**src/rtl/sweep_gen.sv**
```systemverilog
`default_nettype none
// ============================================================================
// Module   : sweep_gen
// Purpose  : Frequency-sweep sequencer feeding the NCO frequency control word.
//            Steps ctrl from f_start toward f_stop (up or down) in f_step
//            increments, holding each point dwell+1 clocks. One-shot or
//            continuous (repeating) chirps.
// Ports    : clk, rst            - clock, synchronous active-high reset
//            start, abort        - begin a sweep (ignored while busy) / stop now
//            f_start, f_stop     - first point and sweep limit (unsigned)
//            f_step              - step magnitude (unsigned)
//            dwell               - each point is held dwell+1 cycles
//            continuous          - 1 = repeat until abort, 0 = one-shot
//            pingpong            - (SWEEP_PINGPONG_EN only) reverse direction at
//                                  each end instead of jumping back to f_start
//            ctrl                - registered frequency control word
//            busy, done, wrap    - in-progress flag, one-shot end pulse,
//                                  continuous restart/reversal pulse
// Options  : define SWEEP_PINGPONG_EN to add the pingpong port and feature.
// Revision : 1.0 - initial release
// ============================================================================
module sweep_gen #(
    parameter int WIDTH   = 32,
    parameter int DWELL_W = 16
) (
    input  logic               clk,
    input  logic               rst,
    input  logic               start,
    input  logic               abort,
    input  logic [WIDTH-1:0]   f_start,
    input  logic [WIDTH-1:0]   f_stop,
    input  logic [WIDTH-1:0]   f_step,
    input  logic [DWELL_W-1:0] dwell,
    input  logic               continuous,
`ifdef SWEEP_PINGPONG_EN
    input  logic               pingpong,
`endif
    output logic [WIDTH-1:0]   ctrl,
    output logic               busy,
    output logic               done,
    output logic               wrap
);

    typedef enum logic [0:0] {
        IDLE = 1'b0,
        RUN  = 1'b1
    } state_t;

    state_t             r_state;
    state_t             w_state_nxt;

    logic [WIDTH-1:0]   r_ctrl;
    logic               r_busy;
    logic               r_done;
    logic               r_wrap;
    logic [DWELL_W-1:0] r_cnt;

    // Latched sweep configuration. r_org is the end the current leg started
    // from, r_lim the end it is heading toward; they only swap in ping-pong.
    logic [WIDTH-1:0]   r_org;
    logic [WIDTH-1:0]   r_lim;
    logic [WIDTH-1:0]   r_step;
    logic [DWELL_W-1:0] r_dwell;
    logic               r_cont;
    logic               r_up;

    logic [WIDTH-1:0]   w_ctrl_nxt;
    logic               w_busy_nxt;
    logic               w_done_nxt;
    logic               w_wrap_nxt;
    logic [DWELL_W-1:0] w_cnt_nxt;
    logic               w_load;
    logic               w_reverse;
    logic               w_pp_en;

    // Candidate points in one extra bit so a carry/borrow is visible and ctrl
    // can never wrap modulo 2^WIDTH.
    logic [WIDTH:0]     w_sum;
    logic [WIDTH:0]     w_dif;
    logic [WIDTH:0]     w_fwd_nxt;
    logic [WIDTH:0]     w_rev_nxt;
    logic               w_term;
    logic               w_rev_ok;

`ifdef SWEEP_PINGPONG_EN
    logic               r_pp;
    assign w_pp_en = r_cont & r_pp;
`else
    assign w_pp_en = 1'b0;
`endif

    assign w_sum     = {1'b0, r_ctrl} + {1'b0, r_step};
    assign w_dif     = {1'b0, r_ctrl} - {1'b0, r_step};
    assign w_fwd_nxt = r_up ? w_sum : w_dif;
    assign w_rev_nxt = r_up ? w_dif : w_sum;

    assign w_term = (r_step == '0) ||
                    (r_up  ? (w_sum > {1'b0, r_lim})
                           : (w_dif[WIDTH] || (w_dif[WIDTH-1:0] < r_lim)));

    // First point of the reversed leg, checked against the opposite end. If
    // it is not a legal point (single-point sweep or zero step) the end point
    // is simply held for another dwell.
    assign w_rev_ok = (r_step != '0) &&
                      (r_up  ? (!w_dif[WIDTH] && (w_dif[WIDTH-1:0] >= r_org))
                             : (w_sum <= {1'b0, r_org}));

    always_comb begin
        w_state_nxt = r_state;
        w_ctrl_nxt  = r_ctrl;
        w_busy_nxt  = r_busy;
        w_done_nxt  = 1'b0;
        w_wrap_nxt  = 1'b0;
        w_cnt_nxt   = r_cnt;
        w_load      = 1'b0;
        w_reverse   = 1'b0;

        if (abort) begin
            // Abort beats start and terminal handling; ctrl keeps its value.
            w_state_nxt = IDLE;
            w_busy_nxt  = 1'b0;
        end else begin
            case (r_state)
                IDLE: begin
                    if (start) begin
                        w_load      = 1'b1;
                        w_ctrl_nxt  = f_start;
                        w_busy_nxt  = 1'b1;
                        w_cnt_nxt   = dwell;
                        w_state_nxt = RUN;
                    end
                end
                RUN: begin
                    if (r_cnt != '0) begin
                        w_cnt_nxt = r_cnt - DWELL_W'(1);
                    end else if (!w_term) begin
                        w_ctrl_nxt = w_fwd_nxt[WIDTH-1:0];
                        w_cnt_nxt  = r_dwell;
                    end else if (r_cont) begin
                        w_wrap_nxt = 1'b1;
                        w_cnt_nxt  = r_dwell;
                        if (w_pp_en) begin
                            w_reverse  = 1'b1;
                            w_ctrl_nxt = w_rev_ok ? w_rev_nxt[WIDTH-1:0] : r_ctrl;
                        end else begin
                            w_ctrl_nxt = r_org;
                        end
                    end else begin
                        w_state_nxt = IDLE;
                        w_busy_nxt  = 1'b0;
                        w_done_nxt  = 1'b1;
                    end
                end
                default: begin
                    w_state_nxt = IDLE;
                    w_busy_nxt  = 1'b0;
                end
            endcase
        end
    end

    always_ff @(posedge clk) begin
        if (rst) begin
            r_state <= IDLE;
            r_ctrl  <= '0;
            r_busy  <= 1'b0;
            r_done  <= 1'b0;
            r_wrap  <= 1'b0;
            r_cnt   <= '0;
            r_org   <= '0;
            r_lim   <= '0;
            r_step  <= '0;
            r_dwell <= '0;
            r_cont  <= 1'b0;
            r_up    <= 1'b0;
`ifdef SWEEP_PINGPONG_EN
            r_pp    <= 1'b0;
`endif
        end else begin
            r_state <= w_state_nxt;
            r_ctrl  <= w_ctrl_nxt;
            r_busy  <= w_busy_nxt;
            r_done  <= w_done_nxt;
            r_wrap  <= w_wrap_nxt;
            r_cnt   <= w_cnt_nxt;
            if (w_load) begin
                r_org   <= f_start;
                r_lim   <= f_stop;
                r_step  <= f_step;
                r_dwell <= dwell;
                r_cont  <= continuous;
                r_up    <= (f_stop >= f_start);
`ifdef SWEEP_PINGPONG_EN
                r_pp    <= pingpong;
`endif
            end else if (w_reverse) begin
                r_org <= r_lim;
                r_lim <= r_org;
                r_up  <= ~r_up;
            end
        end
    end

    assign ctrl = r_ctrl;
    assign busy = r_busy;
    assign done = r_done;
    assign wrap = r_wrap;

endmodule
`default_nettype wire

```
**config.mk**
```make
export PLATFORM = ihp-sg13g2
export DESIGN_NAME = sweep_gen
export DESIGN_NICKNAME = d
export VERILOG_FILES = /design/src/rtl/sweep_gen.sv
export SDC_FILE = /design/constraint.sdc
export NUM_CORES = 1
export LEC_CHECK = 0
export ABC_AREA = 1
export BUFFER_PORTS_ARGS = -buffer_cell sg13g2_buf_4
export CORE_AREA = 24 24 224 227
export DETAILED_ROUTE_END_ITERATION = 12
export DIE_AREA = 0 0 248 251
export PLACE_DENSITY = 0.84
export SLEW_MARGIN = 20
export SYNTH_ARGS = -nofsm -noshare
export SYNTH_HDL_FRONTEND = slang
export SYNTH_SLANG_ARGS = --single-unit
```
**constraint.sdc**
```tcl
create_clock -name clk -period 8.4 [get_ports clk]
set_clock_uncertainty 0.1 [all_clocks]
set_input_delay 0.42 -clock clk [delete_from_list [all_inputs] [get_ports clk]]
set_output_delay 0.42 -clock clk [all_outputs]
set_load 0.02 [all_outputs]
```
**ihp-sg13g2_excerpts/config.mk**
```make
# Some lines of ihp-sg13g2/config.mk
# A value set with ?= is a default, which the design's own settings replace.
export DONT_USE_CELLS += \
sg13g2_lgcp_1 \
sg13g2_sighold \
sg13g2_slgcp_1 \
sg13g2_dfrbp_2
export MIN_ROUTING_LAYER    ?= Metal2
export MAX_ROUTING_LAYER    ?= Metal5
```
**ihp-sg13g2_excerpts/tech.lef**
```lef
# Some lines of ihp-sg13g2/lef/sg13g2_tech.lef
LAYER Metal2
  TYPE ROUTING ;
  DIRECTION VERTICAL ;
  PITCH 0.48 ;
  WIDTH 0.20 ;
END Metal2
LAYER Metal3
  TYPE ROUTING ;
  DIRECTION HORIZONTAL ;
  PITCH 0.42 ;
  WIDTH 0.20 ;
END Metal3
LAYER Metal4
  TYPE ROUTING ;
  DIRECTION VERTICAL ;
  PITCH 0.48 ;
  WIDTH 0.20 ;
END Metal4
LAYER Metal5
  TYPE ROUTING ;
  DIRECTION HORIZONTAL ;
  PITCH 0.42 ;
  WIDTH 0.20 ;
END Metal5
# Some lines of ihp-sg13g2/lef/sg13g2_stdcell.lef
SITE CoreSite
  CLASS CORE ;
  SIZE 0.48 BY 3.78 ;
END CoreSite
```
**ihp-sg13g2_excerpts/setRC.tcl**
```tcl
# Some lines of ihp-sg13g2/setRC.tcl
# kohm/um and pF/um, for estimates until the routed wires are extracted.
set_layer_rc -layer Metal2 -resistance 2.53519E-03 -capacitance 1.69121E-04
set_layer_rc -layer Metal3 -resistance 1.54329E-03 -capacitance 1.82832E-04
set_layer_rc -layer Metal4 -resistance 6.31424E-04 -capacitance 1.66454E-04
set_layer_rc -layer Metal5 -resistance 6.84051E-04 -capacitance 8.57431E-05
set_wire_rc -signal -resistance 2.07259E-03 -capacitance 1.73072E-04
set_wire_rc -clock -resistance 2.48603E-03 -capacitance 1.44812E-04
```
**ihp-sg13g2_excerpts/cells.lib**
```liberty
/* An excerpt, not the whole library; the values are those that the flow read. Cells: for some kinds
   of gate, the type with the most instances after synthesis of run 1. It also covers part of the
   worst setup path after layout of run 1. Some of that path's arcs have their delay table, with
   only the index points near the path's slews and loads. Of an arc's conditions, only those that
   set its delay on the path are kept. Other cells, attributes and tables are omitted. */
/* ihp-sg13g2/lib/sg13g2_stdcell_typ_1p20V_25C.lib */
library (sg13g2_stdcell_typ_1p20V_25C) {
  delay_model : table_lookup;
  capacitive_load_unit (1,pf);
  leakage_power_unit : "1pW";
  time_unit : "1ns";
  voltage_unit : "1V";
  input_threshold_pct_fall : 50;
  input_threshold_pct_rise : 50;
  nom_temperature : 25;
  nom_voltage : 1.2;
  output_threshold_pct_fall : 50;
  output_threshold_pct_rise : 50;
  slew_lower_threshold_pct_fall : 20;
  slew_lower_threshold_pct_rise : 20;
  slew_upper_threshold_pct_fall : 80;
  slew_upper_threshold_pct_rise : 80;
  operating_conditions (sg13g2_stdcell_typ_1p20V_25C) {
    process : 1;
    temperature : 25;
    voltage : 1.2;
  }
  lu_table_template (TIMING_DELAY_7x7ds1) {
    variable_1 : input_net_transition;
    variable_2 : total_output_net_capacitance;
  }
  cell (sg13g2_a21oi_1) {
    area : 9.072;
    cell_leakage_power : 114.477;
    pin (Y) {
      direction : "output";
      function : "!((A1*A2)+B1)";
      max_capacitance : 0.3;
    }
    pin (A1) {
      direction : "input";
      capacitance : 0.00301392;
    }
    pin (A2) {
      direction : "input";
      capacitance : 0.00304949;
    }
    pin (B1) {
      direction : "input";
      capacitance : 0.00287829;
    }
  }
  cell (sg13g2_a21oi_2) {
    area : 14.5152;
    pin (Y) {
      direction : "output";
      function : "!((A1*A2)+B1)";
      max_capacitance : 0.6;
      timing () {
        related_pin : "A1";
        timing_sense : negative_unate;
        timing_type : combinational;
        cell_rise (TIMING_DELAY_7x7ds1) {
          index_1 ("0.0186, 0.0966");
          index_2 ("0.001, 0.0468");
          values ( \
            "0.0426892, 0.17852", \
            "0.0672979, 0.210893" \
          );
        }
      }
    }
    pin (A1) {
      direction : "input";
      capacitance : 0.00581304;
    }
    pin (A2) {
      direction : "input";
      capacitance : 0.00608028;
    }
    pin (B1) {
      direction : "input";
      capacitance : 0.00564011;
    }
  }
  cell (sg13g2_and2_1) {
    area : 9.072;
    pin (X) {
      direction : "output";
      function : "(A*B)";
      max_capacitance : 0.3;
      timing () {
        related_pin : "A";
        timing_sense : positive_unate;
        timing_type : combinational;
        cell_rise (TIMING_DELAY_7x7ds1) {
          index_1 ("0.0186, 0.0966");
          index_2 ("0.001, 0.0234, 0.039");
          values ( \
            "0.0662975, 0.135082, 0.178785", \
            "0.0984872, 0.168245, 0.211872" \
          );
        }
      }
    }
    pin (A) {
      direction : "input";
      capacitance : 0.00254256;
    }
    pin (B) {
      direction : "input";
      capacitance : 0.00253612;
    }
  }
  cell (sg13g2_buf_1) {
    area : 7.2576;
    pin (X) {
      direction : "output";
      function : "A";
      max_capacitance : 0.3;
      timing () {
        related_pin : "A";
        timing_sense : positive_unate;
        timing_type : combinational;
        cell_fall (TIMING_DELAY_7x7ds1) {
          index_1 ("0.0186, 0.0966, 0.174");
          index_2 ("0.001, 0.0234, 0.039, 0.0648, 0.108");
          values ( \
            "0.0526983, 0.107891, 0.142774, 0.200168, 0.296146", \
            "0.0854813, 0.142136, 0.177085, 0.234525, 0.330515", \
            "0.105421, 0.163464, 0.198522, 0.256115, 0.352066" \
          );
        }
      }
    }
    pin (A) {
      direction : "input";
      capacitance : 0.00226339;
    }
  }
  cell (sg13g2_inv_1) {
    area : 5.4432;
    cell_leakage_power : 63.0032;
    pin (Y) {
      direction : "output";
      function : "!(A)";
      max_capacitance : 0.3;
    }
    pin (A) {
      direction : "input";
      capacitance : 0.00286745;
    }
  }
  cell (sg13g2_nand2_1) {
    area : 7.2576;
    cell_leakage_power : 81.2456;
    pin (Y) {
      direction : "output";
      function : "!(A*B)";
      max_capacitance : 0.3;
    }
    pin (A) {
      direction : "input";
      capacitance : 0.00288593;
    }
    pin (B) {
      direction : "input";
      capacitance : 0.00297812;
    }
  }
  cell (sg13g2_nand2_2) {
    area : 10.8864;
    pin (Y) {
      direction : "output";
      function : "!(A*B)";
      max_capacitance : 0.6;
      timing () {
        related_pin : "A";
        timing_sense : negative_unate;
        timing_type : combinational;
        cell_fall (TIMING_DELAY_7x7ds1) {
          index_1 ("0.0186, 0.0966, 0.174");
          index_2 ("0.001, 0.0468, 0.078");
          values ( \
            "0.027759, 0.128487, 0.194985", \
            "0.0486642, 0.169885, 0.237191", \
            "0.0604594, 0.205843, 0.277278" \
          );
        }
      }
    }
    pin (A) {
      direction : "input";
      capacitance : 0.00559162;
    }
    pin (B) {
      direction : "input";
      capacitance : 0.00571313;
    }
  }
  cell (sg13g2_nor2_1) {
    area : 7.2576;
    cell_leakage_power : 82.9235;
    pin (Y) {
      direction : "output";
      function : "!(A+B)";
      max_capacitance : 0.3;
      timing () {
        related_pin : "A";
        timing_sense : negative_unate;
        timing_type : combinational;
        cell_rise (TIMING_DELAY_7x7ds1) {
          index_1 ("0.0186, 0.0966");
          index_2 ("0.001, 0.0234");
          values ( \
            "0.0419479, 0.172917", \
            "0.0656106, 0.20404" \
          );
        }
      }
    }
    pin (A) {
      direction : "input";
      capacitance : 0.00304068;
    }
    pin (B) {
      direction : "input";
      capacitance : 0.00291906;
    }
  }
  cell (sg13g2_xor2_1) {
    area : 14.5152;
    pin (X) {
      direction : "output";
      function : "(A^B)";
      max_capacitance : 0.3;
      timing () {
        related_pin : "B";
        timing_sense : positive_unate;
        timing_type : combinational;
        when : "!A";
        cell_rise (TIMING_DELAY_7x7ds1) {
          index_1 ("0.0966, 0.174");
          index_2 ("0.001, 0.0234");
          values ( \
            "0.106176, 0.236836", \
            "0.127468, 0.258204" \
          );
        }
      }
    }
    pin (A) {
      direction : "input";
      capacitance : 0.00574527;
    }
    pin (B) {
      direction : "input";
      capacitance : 0.00513561;
    }
  }
}
```
# After elaboration in Yosys (flattened, before gate mapping)
# Cells that the tools add are included.
# W data, S select, Z words.
totals:
  wordCells: 64
  out_inout_bits: 35
  inputBits: 117
  reg_bits: 166
classes:
  n_lt_le_gt_ge: 3
  muxes: 28
  bitwise: 3
  eq_ne: 6
  n_addsub: 3
  reduce_logical: 9
op_table:
  columns: ["operator", "n"]
  rows:
  - ["$mux W32", 7]
  - ["$mux W16", 4]
  - ["$pmux W32 S2", 1]
  - ["$add A32 B32 Y33", 1]
  - ["$gt A33 B32 Y1", 1]
  - ["$sub A32 B32 Y33", 1]
  - ["$ge A32 B32 Y1", 1]
  - ["$logic_not A32 Y1", 1]
  - ["$lt A32 B32 Y1", 1]
  - ["$pmux W16 S2", 1]
  - ["$reduce_bool A16 Y1", 1]
  - ["$sub A16 B1 Y16 const B", 1]
  - ["$mux W1", 13]
  - ["$reduce_and A4 Y1", 2]
  - ["$ne A2 B2 Y1 const B", 3]
  - ["$reduce_or A5 Y1", 1]
  - ["$ne A4 B3 Y1 const B", 1]
  - ["$pmux W1 S2", 2]
  - ["$ne A3 B3 Y1 const B", 1]
  - ["$not A1 Y1", 3]
  - ["$reduce_and A3 Y1", 1]
  - ["$logic_or A1 B1 Y1", 2]
  - ["$ne A2 B1 Y1 const B", 1]
  - ["$reduce_or A2 Y1", 1]

# Longest topological paths before layout
# Gate-level depths: netlist of run 1.
logic_depth:
  word_depth: 8
  depth_mapped: 55
  ltp_nobuf: 50

# Least setup slack after synthesis of run 1
# OpenSTA, ideal clock, no wires.
synth_timing:
  path_type: "register -> register"
  from: "reg r_ctrl[1], in the netlist ctrl[1]"
  to: "reg r_cnt[13]"
  stages_incl_launch_ff: 49
  path_buffers: 6
  period_less_slack_ns: 3.616
  setup_ns: 0.117
  arrival_ns: 3.398
  setup_slack_ns: 4.784
  t_required_ns: 8.183
  path_cell_list: "dfrbpq_1 buf_16 xor2_1 nand2_2 nand2_2 nand3_1 nand2_2 nand3_1 nand2_2 nand2_2 nand2_2 nand2_2 nand2_2 nand2_2 nand2_2 nand3_1 nand2_2 nand3_1 [13 not listed] nand2_2 nand2_2 nor2b_2 nand2_1 nand2_1 nand2_2 nand2_2 a21oi_2 buf_8 nand2_2 buf_8 nand3_1 buf_8 and2_2 buf_16 buf_16 nor2_2 nor2_2"
synth_between:
  elab_chain_cells: 8
  word_cells_on_any_way: 12
  classes_between: "add/sub: 2; order compare: 2; eq/ne: 1; mux: 4; reduce/logical: 3"
synth_rtl:
  columns: ["item", "line", "source"]
  rows:
  - ["start, declared", "52", "logic [WIDTH-1:0] r_ctrl;"]
  - ["start signal, assigned", "181", "r_ctrl <= w_ctrl_nxt;"]
  - ["$sub A32 B32 Y33", "93", "assign w_dif = {1'b0, r_ctrl} - {1'b0, r_step};"]
  - ["$lt A32 B32 Y1", "99", ": (w_dif[WIDTH] || (w_dif[WIDTH-1:0] < r_lim)));"]
  - ["$logic_or A1 B1 Y1", "99", null]
  - ["$mux W1 *", "98", "(r_up ? (w_sum > {1'b0, r_lim})"]
  - ["$logic_or A1 B1 Y1 *", "97", "assign w_term = (r_step == '0) ||"]
  - ["$mux W16", "136", "end else if (!w_term) begin"]
  - ["$mux W16", "134", "if (r_cnt != '0) begin"]
  - ["$pmux W16 S2", "123", "case (r_state)"]
  - ["end signal, assigned", "185", "r_cnt <= w_cnt_nxt;"]
  - ["end, declared", "56", "logic [DWELL_W-1:0] r_cnt;"]
# Mark *: on every way between the ends. The rest lies on a longest branch, timed or not.
# A chain may end at the register's enable or synchronous reset.

# Worst setup path after layout of run 1
layout_timing:
  from: "reg r_ctrl[1], in the netlist ctrl[1]"
  to: "reg r_ctrl[12], in the netlist ctrl[12]"
layout_between:
  elab_chain_cells: 8
  word_cells_on_any_way: 13
  classes_between: "add/sub: 2; order compare: 2; eq/ne: 1; mux: 5; reduce/logical: 3"
layout_rtl:
  columns: ["item", "line"]
  rows:
  - ["$sub A32 B32 Y33", "93"]
  - ["$lt A32 B32 Y1", "99"]
  - ["$logic_or A1 B1 Y1", "99"]
  - ["$mux W1", "98"]
  - ["$logic_or A1 B1 Y1", "97"]
  - ["$mux W32", "136"]
  - ["$mux W32", "134"]
  - ["$pmux W32 S2", "123"]
# Several ways; a longest one is shown, not always the timed one. The select of a mux whose other input is x is not followed.

# Cells and area after synthesis of run 1, for the excerpt's cell types
synth_cell_usage:
  columns: ["lib_cell", "n", "area_um2"]
  rows:
  - ["nand2_1", 377, 2736.1]
  - ["inv_1", 259, 1409.8]
  - ["nor2_1", 221, 1603.9]
  - ["a21oi_1", 190, 1723.7]
  - ["buf_1", 78, 566.1]
  - ["nand2_2", 60, 653.2]
  - ["and2_1", 13, 117.9]
  - ["xor2_1", 6, 87.1]
  - ["a21oi_2", 3, 43.5]
  - ["other types (26)", 780, 14744.3]
  - ["total", 1987, 23685.7]

# Worst setup path after layout of run 1, arc by arc
# Loads are pin plus wire capacitance. Wire resistance can move a delay away from a plain table lookup.
layout_path_start:
  path_type: "register -> register"
  launch_clk_at_ns: 0.3713
layout_arcs:
  columns: ["lib_cell", "pins", "edges", "wire_delay_in_ns", "input_transition_ns", "fanout", "load_pF", "cell_delay_ns", "out_arrival_ns"]
  rows:
  - ["dfrbpq_1", "CLK->Q", "rise->rise", 0.0000, 0.0279, 6, 0.0258, 0.2326, 0.6038]
  - ["xor2_1", "B->X", "rise->rise", 0.0002, 0.1103, 3, 0.0164, 0.1995, 0.8035]
  - ["nand2_2", "A->Y", "rise->fall", 0.0001, 0.1596, 3, 0.0146, 0.1001, 0.9037]
  - ["nand2_1", "A->Y", "fall->rise", 0.0001, 0.0752, 2, 0.0115, 0.0754, 0.9792]
  - ["nand2_1", "A->Y", "rise->fall", 0.0001, 0.0667, 1, 0.0062, 0.0687, 1.0481]
  - ["nand3_1", "A->Y", "fall->rise", 0.0001, 0.0534, 1, 0.0037, 0.0448, 1.0930]
  - ["and2_1", "A->X", "rise->rise", 0.0000, 0.0513, 2, 0.0103, 0.1084, 1.2014]
  - ["nand2_1", "A->Y", "rise->fall", 0.0001, 0.0537, 1, 0.0072, 0.0685, 1.2701]
  - ["nand2_2", "A->Y", "fall->rise", 0.0001, 0.0562, 2, 0.0120, 0.0482, 1.3183]
  - ["nand2_1", "A->Y", "rise->fall", 0.0001, 0.0439, 2, 0.0078, 0.0680, 1.3863]
  - ["nand2_1", "A->Y", "fall->rise", 0.0001, 0.0582, 2, 0.0086, 0.0588, 1.4451]
  - ["nand2_1", "A->Y", "rise->fall", 0.0001, 0.0500, 1, 0.0039, 0.0525, 1.4977]
  - ["[28 not listed]", null, null, null, null, null, null, null, null]
  - ["a21oi_2", "A1->Y", "fall->rise", 0.0001, 0.0386, 7, 0.0299, 0.1357, 3.4898]
  - ["nand2_2", "A->Y", "rise->fall", 0.0003, 0.1519, 8, 0.0404, 0.1757, 3.6658]
  - ["nand3_1", "A->Y", "fall->rise", 0.0002, 0.1534, 1, 0.0069, 0.0840, 3.7500]
  - ["nand2_2", "A->Y", "rise->fall", 0.0000, 0.0672, 6, 0.0221, 0.0930, 3.8430]
  - ["buf_1", "A->X", "fall->fall", 0.0001, 0.0891, 8, 0.0430, 0.1817, 4.0249]
  - ["buf_1", "A->X", "fall->fall", 0.0016, 0.1382, 6, 0.0285, 0.1646, 4.1911]
  - ["buf_1", "A->X", "fall->fall", 0.0008, 0.0951, 8, 0.0308, 0.1579, 4.3498]
  - ["buf_1", "A->X", "fall->fall", 0.0004, 0.1015, 4, 0.0171, 0.1273, 4.4775]
  - ["buf_1", "A->X", "fall->fall", 0.0003, 0.0625, 8, 0.0326, 0.1475, 4.6252]
  - ["nand2_1", "A->Y", "fall->rise", 0.0002, 0.1065, 1, 0.0039, 0.0567, 4.6821]
  - ["nand2_1", "A->Y", "rise->fall", 0.0000, 0.0430, 1, 0.0059, 0.0592, 4.7414]
  - ["nor2_1", "A->Y", "fall->rise", 0.0001, 0.0550, 1, 0.0053, 0.0791, 4.8205]
layout_capture:
  arrival_ns: 4.8206
  t_required_ns: 8.5447
  setup_slack_ns: 3.7242

==> results of run 1 <==
## flip-flops by register name, indices dropped and copies added, names as in the netlist
signal   count
ctrl        32
r_lim       32
r_org       32
r_step      32
r_cnt       16
r_dwell     16
busy         1
done         1
r_cont       1
r_state      1
r_up         1
wrap         1
## layer usage
layer	GRT usage, %	vias up	share of wire (%)
Metal1	-	7084	-
Metal5	0	-	0.075
Metal4	0.169	10	6.3
Metal3	17.1	595	42
Metal2	29.9	6183	52
## worst paths after layout
check                              start  endpoint  slack, ns  cells after the start
worst min-delay path                 rst      r_up        0.1                      2
worst min register to register  r_org[2]  r_org[2]       0.19                      2
worst max-delay path             ctrl[1]  ctrl[12]       3.72                     51
worst max register to register   ctrl[1]  ctrl[12]       3.72                     51
## cell type report
cell class | count | share of cell area (%)
Tie cell | 166 | 4.29
Timing Repair Buffer | 268 | 10.8
Sequential cell | 166 | 29.0
Multi-Input combinational cell | 1433 | 45.1
Clock buffer | 49 | 5.36
Inverter | 272 | 5.37
Clock inverter | 6 | 0.116
## power groups by stage
stage	Clock (mW)	Sequential (mW)	Combinational, mW
2_1_floorplan	0	1.17	0.408
3_5_place_dp	0	1.18	0.533
4_1_cts	0.850	1.17	0.539
5_1_grt	0.889	1.17	0.608
6_report	0.844	1.17	0.547
3_3_place_gp	0	1.17	0.519
## layout by cell type, fill, tap and decap left out, drive strengths merged
cell type / instances
a21o: 2
a21oi: 193
a221oi: 4
a22oi: 35
and2: 15
and3: 2
buf: 317
dfrbpq: 166
inv: 278
mux2: 1
nand2: 437
nand2b: 43
nand3: 137
nand3b: 2
nand4: 41
nor2: 246
nor2b: 16
nor3: 14
nor4: 9
o21ai: 178
tiehi: 166
xnor2: 52
xor2: 6
## kinds of logic (layout without fill, tap and decap cells)
logic type | Yosys count | after routing | share of synthesized area (%)
other | 1 | 166 | 0.0306
muxes | 1 | 1 | 0.0766
AOI/OAI and AO/OA | 412 | 412 | 16.2
xor gates and xnor gates | 58 | 58 | 3.55
buffers and inverters | 387 | 595 | 12.2
DFF | 166 | 166 | 34.3
and+or+nand+nor | 962 | 962 | 33.6
## metrics by stage
stage	util [%]	setup WS [ns]
6_report	70.2	3.72
2_1_floorplan	-	4.78
5_1_grt	70.2	3.27
3_3_place_gp	66.4	4.08
3_5_place_dp	66.4	3.83
4_1_cts	70.2	3.81
==> Implementation_results.wiki, run 1 <==
{| class="wikitable"
! Metric !! Value
|-
| Predominant post-synthesis flop cell || dfrbpq_1
|-
| # H-tree levels || 5
|-
| Violations in the final reports || max-fanout violations
|-
| Weighted congestion at the end of routability-driven global placement || 0.539
|-
| Number of clock sinks || ~170
|-
| Max-cap violations || 0
|-
| Sequential-to-total area share from yosys stat || roughly a third
|-
| Highest Clock Rate || around 210 MHz
|-
| Clock Pin Slew Worst Setup and Hold Paths || about 0.030 ns
|-
| Total number of nets in the final design || around 2.5k
|-
| Cell type group with the largest total delay on the critical path || simple AND/OR/NAND/NOR gates
|-
| Share of cells above drive strength 1 || around an eighth
|-
| Required time of the critical path || 8.54 ns
|-
| Switching part of the total || 25.4%
|-
| Library cell contributing the largest single delay on the critical path || dfrbpq_1
|-
| Leak pwr || a little over 900 nW
|-
| Floorplan die height || around 250 um
|-
| CP peak stage delay || ~0.23 ns
|-
| Vias in the first global route || 13.3k
|-
| Via count || roughly 14k
|-
| P_int || 1.91 mW
|-
| Signed area change from the synthesized netlist to the final layout || 18.6%
|-
| Proportion of power drawn by flip-flops and latches || 45.6%
|-
| Final wirelength || 53700 um
|-
| Warnings, synthesis || 1
|-
| Global-route wire length before repair || between 80000 and 90000 um
|-
| Max transition margin || approximately 85%
|-
| Combinational share of power || approximately a fifth
|-
| Worst hold path class || input port to flip-flop
|-
| Metal3 wire length || roughly 22000 um
|-
| Root buf cell || buf_8
|-
| Maximum number of pins on one net before global-route repair || 17
|-
| Avg Synthesized Cell Area || roughly 12 um^2
|-
| Metal4 routed wirelength || between 3000 and 4000 um
|-
| Cts-stage hold buffer count || 0
|-
| Netlist area before placement || around 0.024 mm^2
|-
| Total congestion overflow after global routing || 0
|-
| Top Ports || around 150
|-
| Max Fanout on Critical Path || 8
|-
| Number of fillers in the final layout || about 2.0k
|-
| Number of well taps || 0
|-
| Mean routed wirelength per cell || between 20 and 25 um
|-
| Minimum hold slack || between 0.09 and 0.1 ns
|-
| Worst path most repeated cell || nand2_1
|-
| Distinct cells, synth || 35
|-
| Number of synthesized register bits || 166
|-
| Main area contributors after synthesis || dfrbpq_1 (34%), nand2_1 (12%), a21oi_1 (7.3%), o21ai_1 (6.8%), nor2_1 (6.8%)
|-
| Max Slew Vio Count || 0
|-
| Antenna violations before repair || 0
|-
| Max-fanout violation count || 1
|-
| Buf+Inv Stages, Crit Path || 5
|-
| Number of buffers on the longest clock path || 3
|-
| Kind of end point of the critical path || flip-flop
|-
| Share of total power in the clock network || about 33%
|-
| ANT nets after route || 0
|-
| Sequential cell area || between 0.008 and 0.009 mm^2
|-
| Buffers inserted during post-CTS setup optimization || 0
|-
| Via-to-Cell Ratio || 5.88
|-
| Final critical path time including I/O delays and setup || between 4 and 5 ns
|-
| CTS Buf Count || a little under 50
|-
| Number of buffer cells added on primary ports || around 150
|-
| Switch Pwr || between 0.6 and 0.7 mW
|-
| Number of iterations in the first detailed-routing pass || 5
|-
| Most common cell in the synthesized netlist || nand2_1
|-
| Unrepaired setup endpoints after global routing || false
|-
| Setup violations, final || 0
|-
| DR iter-0 viols || approximately 960
|-
| Setup TNS || 0 ns
|-
| Width of the chip || 248 um
|-
| Post-layout power || ~2.6 mW
|-
| Metal2 wire length || between 20000 and 30000 um
|-
| Slew at the pin closest to its max-slew limit || between 0.3 and 0.4 ns
|-
| Placed standard-cell area || between 0.02 and 0.03 mm^2
|-
| Cell accounting for the most synthesized area || dfrbpq_1
|-
| Power density relative to cell area || 91.1 mW/mm^2
|-
| Global Route Usage Sum || between 10% and 20%
|-
| Area occupied by multi-input gates || 0.0127 mm^2
|-
| Final Hold Fails || 0
|-
| Starting density of the core || roughly three fifths
|-
| Number of standard cells after synthesis || between 1.5k and 2k
|-
| Final standard cell area without fillers || around 0.028 mm^2
|-
| Fraction of post-synthesis cell area in the top cell type by area || 34.3%
|-
| Clock tree from TritonCTS || built
|-
| Source-to-sink clock delay at the later pin of the worst-skew pair || about 0.37 ns
|-
| Post-route clock period utilization || 55.7%
|-
| Crit path DAT || ~4.8 ns
|-
| Antenna Diode Count || 0
|-
| Placeable Area || around 0.04 mm^2
|-
| Quantity of gates resized following cts || 0
|-
| DP Cell Count || 2305
|-
| Std cell rows || 53
|-
| Worst vdd rail ir drop || roughly 2.1 mV
|-
| Die area || approximately 0.062 mm^2
|-
| Result of the run || finished with violations
|-
| Element type at the critical path start || flip-flop
|-
| Top cell types by occurrence after synthesis || nand2_1 (377), inv_1 (259), nor2_1 (221)
|-
| Non-filler instance count after layout || between 2k and 2.5k
|-
| Setup CP Type || flip-flop to flip-flop
|-
| HPWL Detailed || around 44000 um
|-
| DRC || 0
|}
No activity file was read; power rests on OpenSTA's default activity.
==> inputs of run 2 (changes only) <==
==> constraint.sdc (replaced) <==
create_clock -name clk -period 4.8 [get_ports clk]
set_clock_uncertainty 0.1 [all_clocks]
set_input_delay 0.24 -clock clk [delete_from_list [all_inputs] [get_ports clk]]
set_output_delay 0.24 -clock clk [all_outputs]
set_load 0.02 [all_outputs]
==> run 2 against run 1 <==
Compared with the run above:
- the run still ends with max-fanout violations unresolved
- utilization up 3.9 points
- design area increased by 5.5%
- power rose by 77%
- critical endpoint is now ctrl[1]
- setup slack worse by 3.3 ns
- die area did not move
==> Implementation_results.wiki, run 2 (synthesized netlist as in run 1, its figures left out) <==
{| class="wikitable"
! Metric !! Value
|-
| Result of the run || finished with violations
|-
| Violations in the final reports || max-fanout violations
|-
| Number of iterations in the first detailed-routing pass || 5 (unchanged)
|-
| Reg-to-reg startpoint || ctrl[1]
|-
| Maximum number of pins on one net before global-route repair || 17 (unchanged)
|-
| Hold Crit Start || f_start[7]
|-
| Register-to-register setup slack || 0.43 ns (-3.29 ns)
|-
| Global Route Usage Sum || 11.9% (+0.45 points)
|-
| Kind of end point of the critical path || flip-flop
|-
| Leak pwr || 855 nW (-5.5%)
|-
| Sequential cell area || 0.00813 mm^2 (unchanged)
|-
| Antenna violations before repair || 0 (unchanged)
|-
| # H-tree levels || 5 (unchanged)
|-
| Worst hold path class || input port to flip-flop
|-
| DRC || 0 (unchanged)
|-
| Total congestion overflow after global routing || 0 (unchanged)
|-
| Std cell rows || 53 (unchanged)
|-
| Worst vdd rail ir drop || 3.55 mV (+71%)
|-
| Source-to-sink clock delay at the later pin of the worst-skew pair || 0.37 ns (about the same)
|-
| Post-route clock period utilization || 91.0% (+35 points)
|-
| Vias in the first global route || 13.7k (+3.2%)
|-
| Unrepaired setup endpoints after global routing || false
|-
| Mean routed wirelength per cell || 22.8 um (+0.38%)
|-
| Root buf cell || buf_8
|-
| Final standard cell area without fillers || 0.0296 mm^2 (+5.5%)
|-
| HPWL Detailed || 44800 um (+1.7%)
|-
| Setup CP Type || flip-flop to flip-flop
|-
| DR iter-0 viols || 1089 (+14%)
|-
| Hold EP || r_org[7]
|-
| Most frequent standard cell in the layout excluding fill and tap cells || nand2_1
|-
| Metal4 routed wirelength || 3640 um (+8.4%)
|-
| CTS Buf Count || 49 (unchanged)
|-
| Via count || 14.3k (+3.2%)
|-
| Quantity of gates resized following cts || 0 (unchanged)
|-
| Element type at the critical path start || flip-flop
|-
| Crit path DAT || 4.51 ns (-0.31 ns)
|-
| Total number of nets in the final design || 2571 (+4.0%)
|-
| Number of buffer cells added on primary ports || 151 (unchanged)
|-
| Max transition margin || 84.7% (-0.66 points)
|-
| Setup TNS || 0 ns (unchanged)
|-
| Highest Clock Rate || 229 MHz (+7.0%)
|-
| Starting density of the core || 59.2% (unchanged)
|-
| Die area || 0.0622 mm^2 (unchanged)
|-
| Required time of the critical path || 4.94 ns (-3.60 ns)
|-
| Library cell contributing the largest single delay on the critical path || dfrbpq_1
|-
| WHS Path Cells || 3 (+1)
|-
| Max Slew Vio Count || 0 (unchanged)
|-
| Max-cap violations || 0 (unchanged)
|-
| Width of the chip || 248 um (unchanged)
|-
| Number of buffers on the longest clock path || 3 (unchanged)
|-
| Weighted congestion at the end of routability-driven global placement || 0.540 (+0.33%)
|-
| Global-route wire length before repair || 88200 um (+3.6%)
|-
| Final Hold Fails || 0 (unchanged)
|-
| Top Ports || 152 (unchanged)
|-
| Metal2 wire length || 30000 um (+7.2%)
|-
| CP peak stage delay || 0.24 ns (about the same)
|-
| Via-to-Cell Ratio || 5.83 (-0.89%)
|-
| ANT nets after route || 0 (unchanged)
|-
| Clock Pin Slew Worst Setup and Hold Paths || 0.03 ns (about the same)
|-
| Placed standard-cell area || 0.0266 mm^2 (+0.20%)
|-
| Most frequent cells in the layout || nand2_1 (377), inv_1 (265), nor2_1 (221)
|-
| R2r endpoint || ctrl[1]
|-
| Share of cells above drive strength 1 || 12.8% (-0.45 points)
|-
| Number of clock sinks || 166 (unchanged)
|-
| Final critical path time including I/O delays and setup || 4.37 ns (-0.306 ns)
|-
| Number of fillers in the final layout || 1878 (-7.7%)
|-
| Max Fanout on Critical Path || 8 (unchanged)
|-
| Power density relative to cell area || 153 mW/mm^2 (+68%)
|-
| Metal3 wire length || 22400 um (+0.57%)
|-
| Area occupied by multi-input gates || 0.0127 mm^2 (unchanged)
|-
| Antenna Diode Count || 0 (unchanged)
|-
| Clock tree from TritonCTS || built
|-
| Placeable Area || 0.0400 mm^2 (unchanged)
|-
| Signed area change from the synthesized netlist to the final layout || 25.1%
|-
| Floorplan die height || 251 um (unchanged)
|-
| Length in cells of the worst reg-to-reg path || 48 (-5.9%)
|-
| Worst path most repeated cell || nand2_2
|-
| Final wirelength || 56100 um (+4.5%)
|-
| Slew at the pin closest to its max-slew limit || 0.383 ns (+0.0165 ns)
|-
| Number of well taps || 0 (unchanged)
|-
| Max-fanout violation count || 1 (unchanged)
|-
| Setup violations, final || 0 (unchanged)
|}
run 2: changes by cell type in the layout (fill, tap and decap cells not counted), sizes merged:
cell,previous run,this run
buf,317,324
dlygate4sd3,0,91
run 2: critical path: cells and delay by family, from the launching register on:
family / cells / cell delay, ns
AO/OA/AOI/OAI: 1 / 0.16
XOR/XNOR: 1 / 0.21
buffers and inverters: 3 / 0.48
flip-flops: 1 / 0.24
AND/OR/NAND/NOR: 43 / 3.06
run 2: cell type report:
type	instances	share of cell area, %
Multi-Input combinational cell	1433	42.7
Sequential cell	166	27.5
Timing Repair Buffer	366	15.5
Clock buffer	49	5.08
Inverter	272	5.09
Clock inverter	6	0.110
Tie cell	166	4.07
run 2: worst max-delay path by stage:
stage,startpoint,end,slack [ns],depth (start not counted)
after floorplan,ctrl[1],r_cnt[13],1.18,48
after global routing,ctrl[1],ctrl[1],0.02,46
after detailed placement,ctrl[1],ctrl[1],0.57,46
after CTS,ctrl[1],ctrl[1],0.49,46
after global placement,ctrl[1],ctrl[0],0.75,48
final,ctrl[1],ctrl[1],0.43,48
run 2: repair_timing:
action                                 4_1_cts  5_1_grt
endpoints found under the hold margin       91        0
hold buffers                                91        0
setup buffers                                0        0
run 2: report_power, final:
group / internal (mW) / switching, mW
combinational: 0.398 / 0.613
clock: 0.992 / 0.476
sequential: 1.99 / 0.0537
run 2: per-stage QoR:
stage                     hold slack (ns)  util (%)  power [mW]  worst slack, ns  std cells
after CTS                        0.000509      74.0        4.51            0.492       2458
after floorplan                     0.165         -        2.76             1.18       2152
after global routing              0.00241      74.0        4.71           0.0198       2458
final                              0.0221      74.0        4.52            0.430       2458
after global placement              0.177      66.5        2.97            0.750       2312
after detailed placement            0.181      66.5        2.99            0.567       2312
run 2: per-layer routing:
| metal | GRT usage, % | share of wire [%] | vias up |
|---|---|---|---|
| Metal1 | - | - | 7280 |
| Metal4 | 0.563 | 6.5 | 9 |
| Metal2 | 31.6 | 53 | 6424 |
| Metal5 | 0 | 0.087 | - |
| Metal3 | 17.0 | 40 | 607 |
==> inputs of run 3 (changes only) <==
--- a/config.mk
+++ b/config.mk
@@ -5,12 +5,11 @@
 export SDC_FILE = /design/constraint.sdc
 export NUM_CORES = 1
 export LEC_CHECK = 0
-export ABC_AREA = 1
 export BUFFER_PORTS_ARGS = -buffer_cell sg13g2_buf_4
-export CORE_AREA = 24 24 224 227
+export CORE_AREA = 24 24 248 251
 export DETAILED_ROUTE_END_ITERATION = 12
-export DIE_AREA = 0 0 248 251
-export PLACE_DENSITY = 0.84
+export DIE_AREA = 0 0 272 275
+export PLACE_DENSITY = 0.83
 export SLEW_MARGIN = 20
 export SYNTH_ARGS = -nofsm -noshare
 export SYNTH_HDL_FRONTEND = slang
==> run 3 against run 2 <==
Compared with the run above:
- the run still ends with max-fanout violations unresolved
- setup slack lost 0.098 ns
- synthesized area grew 26%
- die area grew 20%
- critical path type unchanged
==> Implementation_results.wiki, run 3 <==
{| class="wikitable"
! Metric !! Value
|-
| Share of total power in the clock network || 26.0% (-6.5 points)
|-
| Most frequent standard cell in the layout excluding fill and tap cells || nand2_1
|-
| Source-to-sink clock delay at the later pin of the worst-skew pair || 0.37 ns (about the same)
|-
| Required time of the critical path || 4.94 ns (about the same)
|-
| Final wirelength || 77500 um (+38%)
|-
| Std cell rows || 59 (+11%)
|-
| Switching part of the total || 31.8% (+6.6 points)
|-
| Global Route Metal4 Usage || 1.20% (+0.63 points)
|-
| Starting density of the core || 59.7% (+0.51 points)
|-
| Main area contributors after synthesis || dfrbpq_1 (27%), nand2_1 (9.5%), a21oi_1 (9.3%), o21ai_1 (6.0%), buf_1 (4.8%)
|-
| Placeable Area || 0.0499 mm^2 (+25%)
|-
| Antenna Diode Count || 0 (unchanged)
|-
| CP peak stage delay || 0.31 ns (+0.07 ns)
|-
| Highest Clock Rate || 224 MHz (-2.2%)
|-
| Share of cells above drive strength 1 || 7.59% (-5.2 points)
|-
| Fraction of post-synthesis cell area in the top cell type by area || 27.3% (-7.0 points)
|-
| Global Route Usage Sum || 13.3% (+1.5 points)
|-
| Non-filler instance count after layout || 2858 (+16%)
|-
| Clock Pin Slew Worst Setup and Hold Paths || 0.03 ns (about the same)
|-
| Cell type group with the largest total delay on the critical path || compound AO/OA/AOI/OAI gates
|-
| Clock tree from TritonCTS || built
|-
| Post-route clock period utilization || 93.1% (+2.0 points)
|-
| Via count || 18.9k (+32%)
|-
| Most common cell in the synthesized netlist || nand2_1
|-
| Leak pwr || 1140 nW (+33%)
|-
| Max-cap violations || 0 (unchanged)
|-
| Result of the run || finished with violations
|-
| Max Slew Vio Count || 0 (unchanged)
|-
| Buf+Inv Stages, Crit Path || 3 (unchanged)
|-
| Violations in the final reports || max-fanout violations
|-
| Mean routed wirelength per cell || 27.1 um (+19%)
|-
| Proportion of power drawn by flip-flops and latches || 36.0% (-9.2 points)
|-
| Distinct cells, synth || 36 (+2.9%)
|-
| Antenna violations before repair || 0 (unchanged)
|-
| Number of synthesized register bits || 166 (unchanged)
|-
| Avg Synthesized Cell Area || 12.1 um^2 (+1.4%)
|-
| Weighted congestion at the end of routability-driven global placement || 0.575 (+6.5%)
|-
| Library cell contributing the largest single delay on the critical path || nor4_2
|-
| Slew at the pin closest to its max-slew limit || 0.538 ns (+0.155 ns)
|-
| Power density relative to cell area || 163 mW/mm^2 (+6.6%)
|-
| Critical path, cell by cell || buf_1 > xnor2_1 > nand4_1 > or4_1 > a21o_1 > a21oi_1 > nor4_1 > nor4_2 > a21oi_2 > a21o_1 > a221oi_1 > nor3_1 > o21ai_1 > a22oi_1 > nand3_1 > nand4_1 > a21o_1 > buf_1 > buf_1 > nor3_1 > o21ai_1 > a21oi_1
|-
| Minimum hold slack || 0.0659 ns (+0.0438 ns)
|-
| Signed area change from the synthesized netlist to the final layout || 18.8%
|-
| Metal2 usage || 33.1% (+1.5 points)
|-
| Final critical path time including I/O delays and setup || 4.47 ns (+0.0981 ns)
|-
| Root buf cell || buf_8
|-
| Cell accounting for the most synthesized area || dfrbpq_1
|-
| Final Hold Fails || 0 (unchanged)
|-
| DR iter-0 viols || 1736 (+59%)
|-
| Crit path DAT || 4.61 ns (+0.10 ns)
|-
| Worst hold path class || input port to flip-flop
|-
| Number of clock sinks || 166 (unchanged)
|-
| Routing usage on Metal3 || 20.3% (+3.4 points)
|-
| Worst vdd rail ir drop || 9.09 mV (+160%)
|-
| Number of standard cells after synthesis || 2466 (+24%)
|-
| Total number of nets in the final design || 2971 (+16%)
|-
| Die area || 0.0748 mm^2 (+20%)
|-
| P_int || 3.93 mW (+16%)
|-
| Top Ports || 152 (unchanged)
|-
| Max-fanout violation count || 1 (unchanged)
|-
| ANT nets after route || 0 (unchanged)
|-
| Switch Pwr || 1.83 mW (+61%)
|-
| Combinational share of power || 38.1% (+16 points)
|-
| Max transition margin || 78.5% (-6.2 points)
|-
| Floorplan die height || 275 um (+9.6%)
|-
| Number of buffers on the longest clock path || 3 (unchanged)
|-
| Number of buffer cells added on primary ports || 151 (unchanged)
|-
| DP Cell Count || 2678 (+16%)
|-
| Setup TNS || 0 ns (unchanged)
|-
| Setup violations, final || 0 (unchanged)
|-
| Width of the chip || 272 um (+9.7%)
|-
| Grt peak-use layer || Metal2
|-
| Via-to-Cell Ratio || 6.61 (+13%)
|-
| Worst Slack Setup Final || 0.332 ns (-0.0981 ns)
|-
| Kind of end point of the critical path || flip-flop
|-
| CTS Buf Count || 49 (unchanged)
|-
| Vias in the first global route || 17.9k (+30%)
|-
| Max Fanout on Critical Path || 8 (unchanged)
|-
| Global-route wire length before repair || 120000 um (+36%)
|-
| Maximum number of pins on one net before global-route repair || 17 (unchanged)
|-
| Setup CP Type || flip-flop to flip-flop
|-
| Predominant post-synthesis flop cell || dfrbpq_1
|-
| Worst setup slack after placement || 0.196 ns (-0.371 ns)
|-
| Sequential-to-total area share from yosys stat || 27.3% (-7.0 points)
|-
| Warnings, synthesis || 1 (unchanged)
|-
| Top cell types by occurrence after synthesis || nand2_1 (390), a21oi_1 (306), buf_1 (198)
|-
| Element type at the critical path start || flip-flop
|-
| HPWL Detailed || 60500 um (+35%)
|-
| Number of iterations in the first detailed-routing pass || 5 (unchanged)
|-
| DRC || 0 (unchanged)
|-
| Most frequent cells in the layout || nand2_1 (390), a21oi_1 (306), o21ai_1 (197)
|-
| # H-tree levels || 5 (unchanged)
|-
| Netlist area before placement || 0.0298 mm^2 (+26%)
|-
| Number of well taps || 0 (unchanged)
|-
| Total congestion overflow after global routing || 0 (unchanged)
|}
-- run 3: what timing repair did --
item	in CTS	in global routing
endpoints found under the setup margin	0	52
hold buffers	115	0
gates resized for setup	0	1
hold endpoints to repair	117	0
setup buffers	0	10
-- run 3: final timing paths --
check / from / end / slack (ns) / cells after the start
setup / recovery: r_step[11] / ctrl[1] / 0.33 / 22
hold / removal: dwell[1] / r_cnt[1] / 0.07 / 4
setup reg to reg: r_step[11] / ctrl[1] / 0.33 / 22
hold reg to reg: r_dwell[0] / r_dwell[0] / 0.20 / 2
-- run 3: final cells by class --
type / count / area (um^2)
timing repair buffer: 458 / 5500
sequential: 166 / 8130
tie: 166 / 1200
clock inverter: 6 / 32.7
clock buffer: 49 / 1500
multi-input combinational: 1917 / 18500
fill: 2417 / 14500
inverter: 96 / 523
-- run 3: worst reg2reg max path, stage by stage, from the launching register on --
cell      delay (ns)
dfrbpq_1        0.24
buf_1           0.23
xnor2_1         0.27
nand4_1         0.25
or4_1           0.27
a21o_1          0.16
a21oi_1         0.25
nor4_1          0.11
nor4_2          0.31
a21oi_2         0.18
a21o_1          0.15
a221oi_1        0.17
nor3_1          0.15
o21ai_1         0.17
a22oi_1         0.13
nand3_1         0.07
nand4_1         0.24
a21o_1          0.18
buf_1           0.16
buf_1           0.21
nor3_1          0.16
o21ai_1         0.09
a21oi_1         0.10
-- run 3: metrics by stage --
stage               utilization [%]  area, um^2  power, mW
finish                         71.0       35400       5.76
global route                   71.0       35400       6.03
CTS                            70.8       35300       5.69
detailed placement             63.9       31900       4.13
global placement               63.9       31900       4.07
floorplan                         -       31000       3.74
-- run 3: power groups by stage --
stage | combinational [mW] | clock (mW) | sequential (mW)
6_report | 2.20 | 1.50 | 2.07
5_1_grt | 2.38 | 1.56 | 2.08
4_1_cts | 2.12 | 1.50 | 2.07
3_5_place_dp | 2.04 | 0 | 2.09
3_3_place_gp | 1.98 | 0 | 2.08
2_1_floorplan | 1.69 | 0 | 2.05
-- run 3: kinds of logic after synthesis --
group                     share of synthesized area [%]
and+or+nand+nor                                    31.5
DFF                                                27.3
AOI/OAI and AO/OA                                  21.8
muxes                                              3.23
buffers and inverters                              10.6
other                                            0.0244
xor gates and xnor gates                           5.65
-- run 3: metal layers --
metal   vias to the layer above  wire length (um)
Metal5                        -               120
Metal4                       12              7400
Metal3                     1169             32900
Metal2                     8572             37100
Metal1                     9125                 -
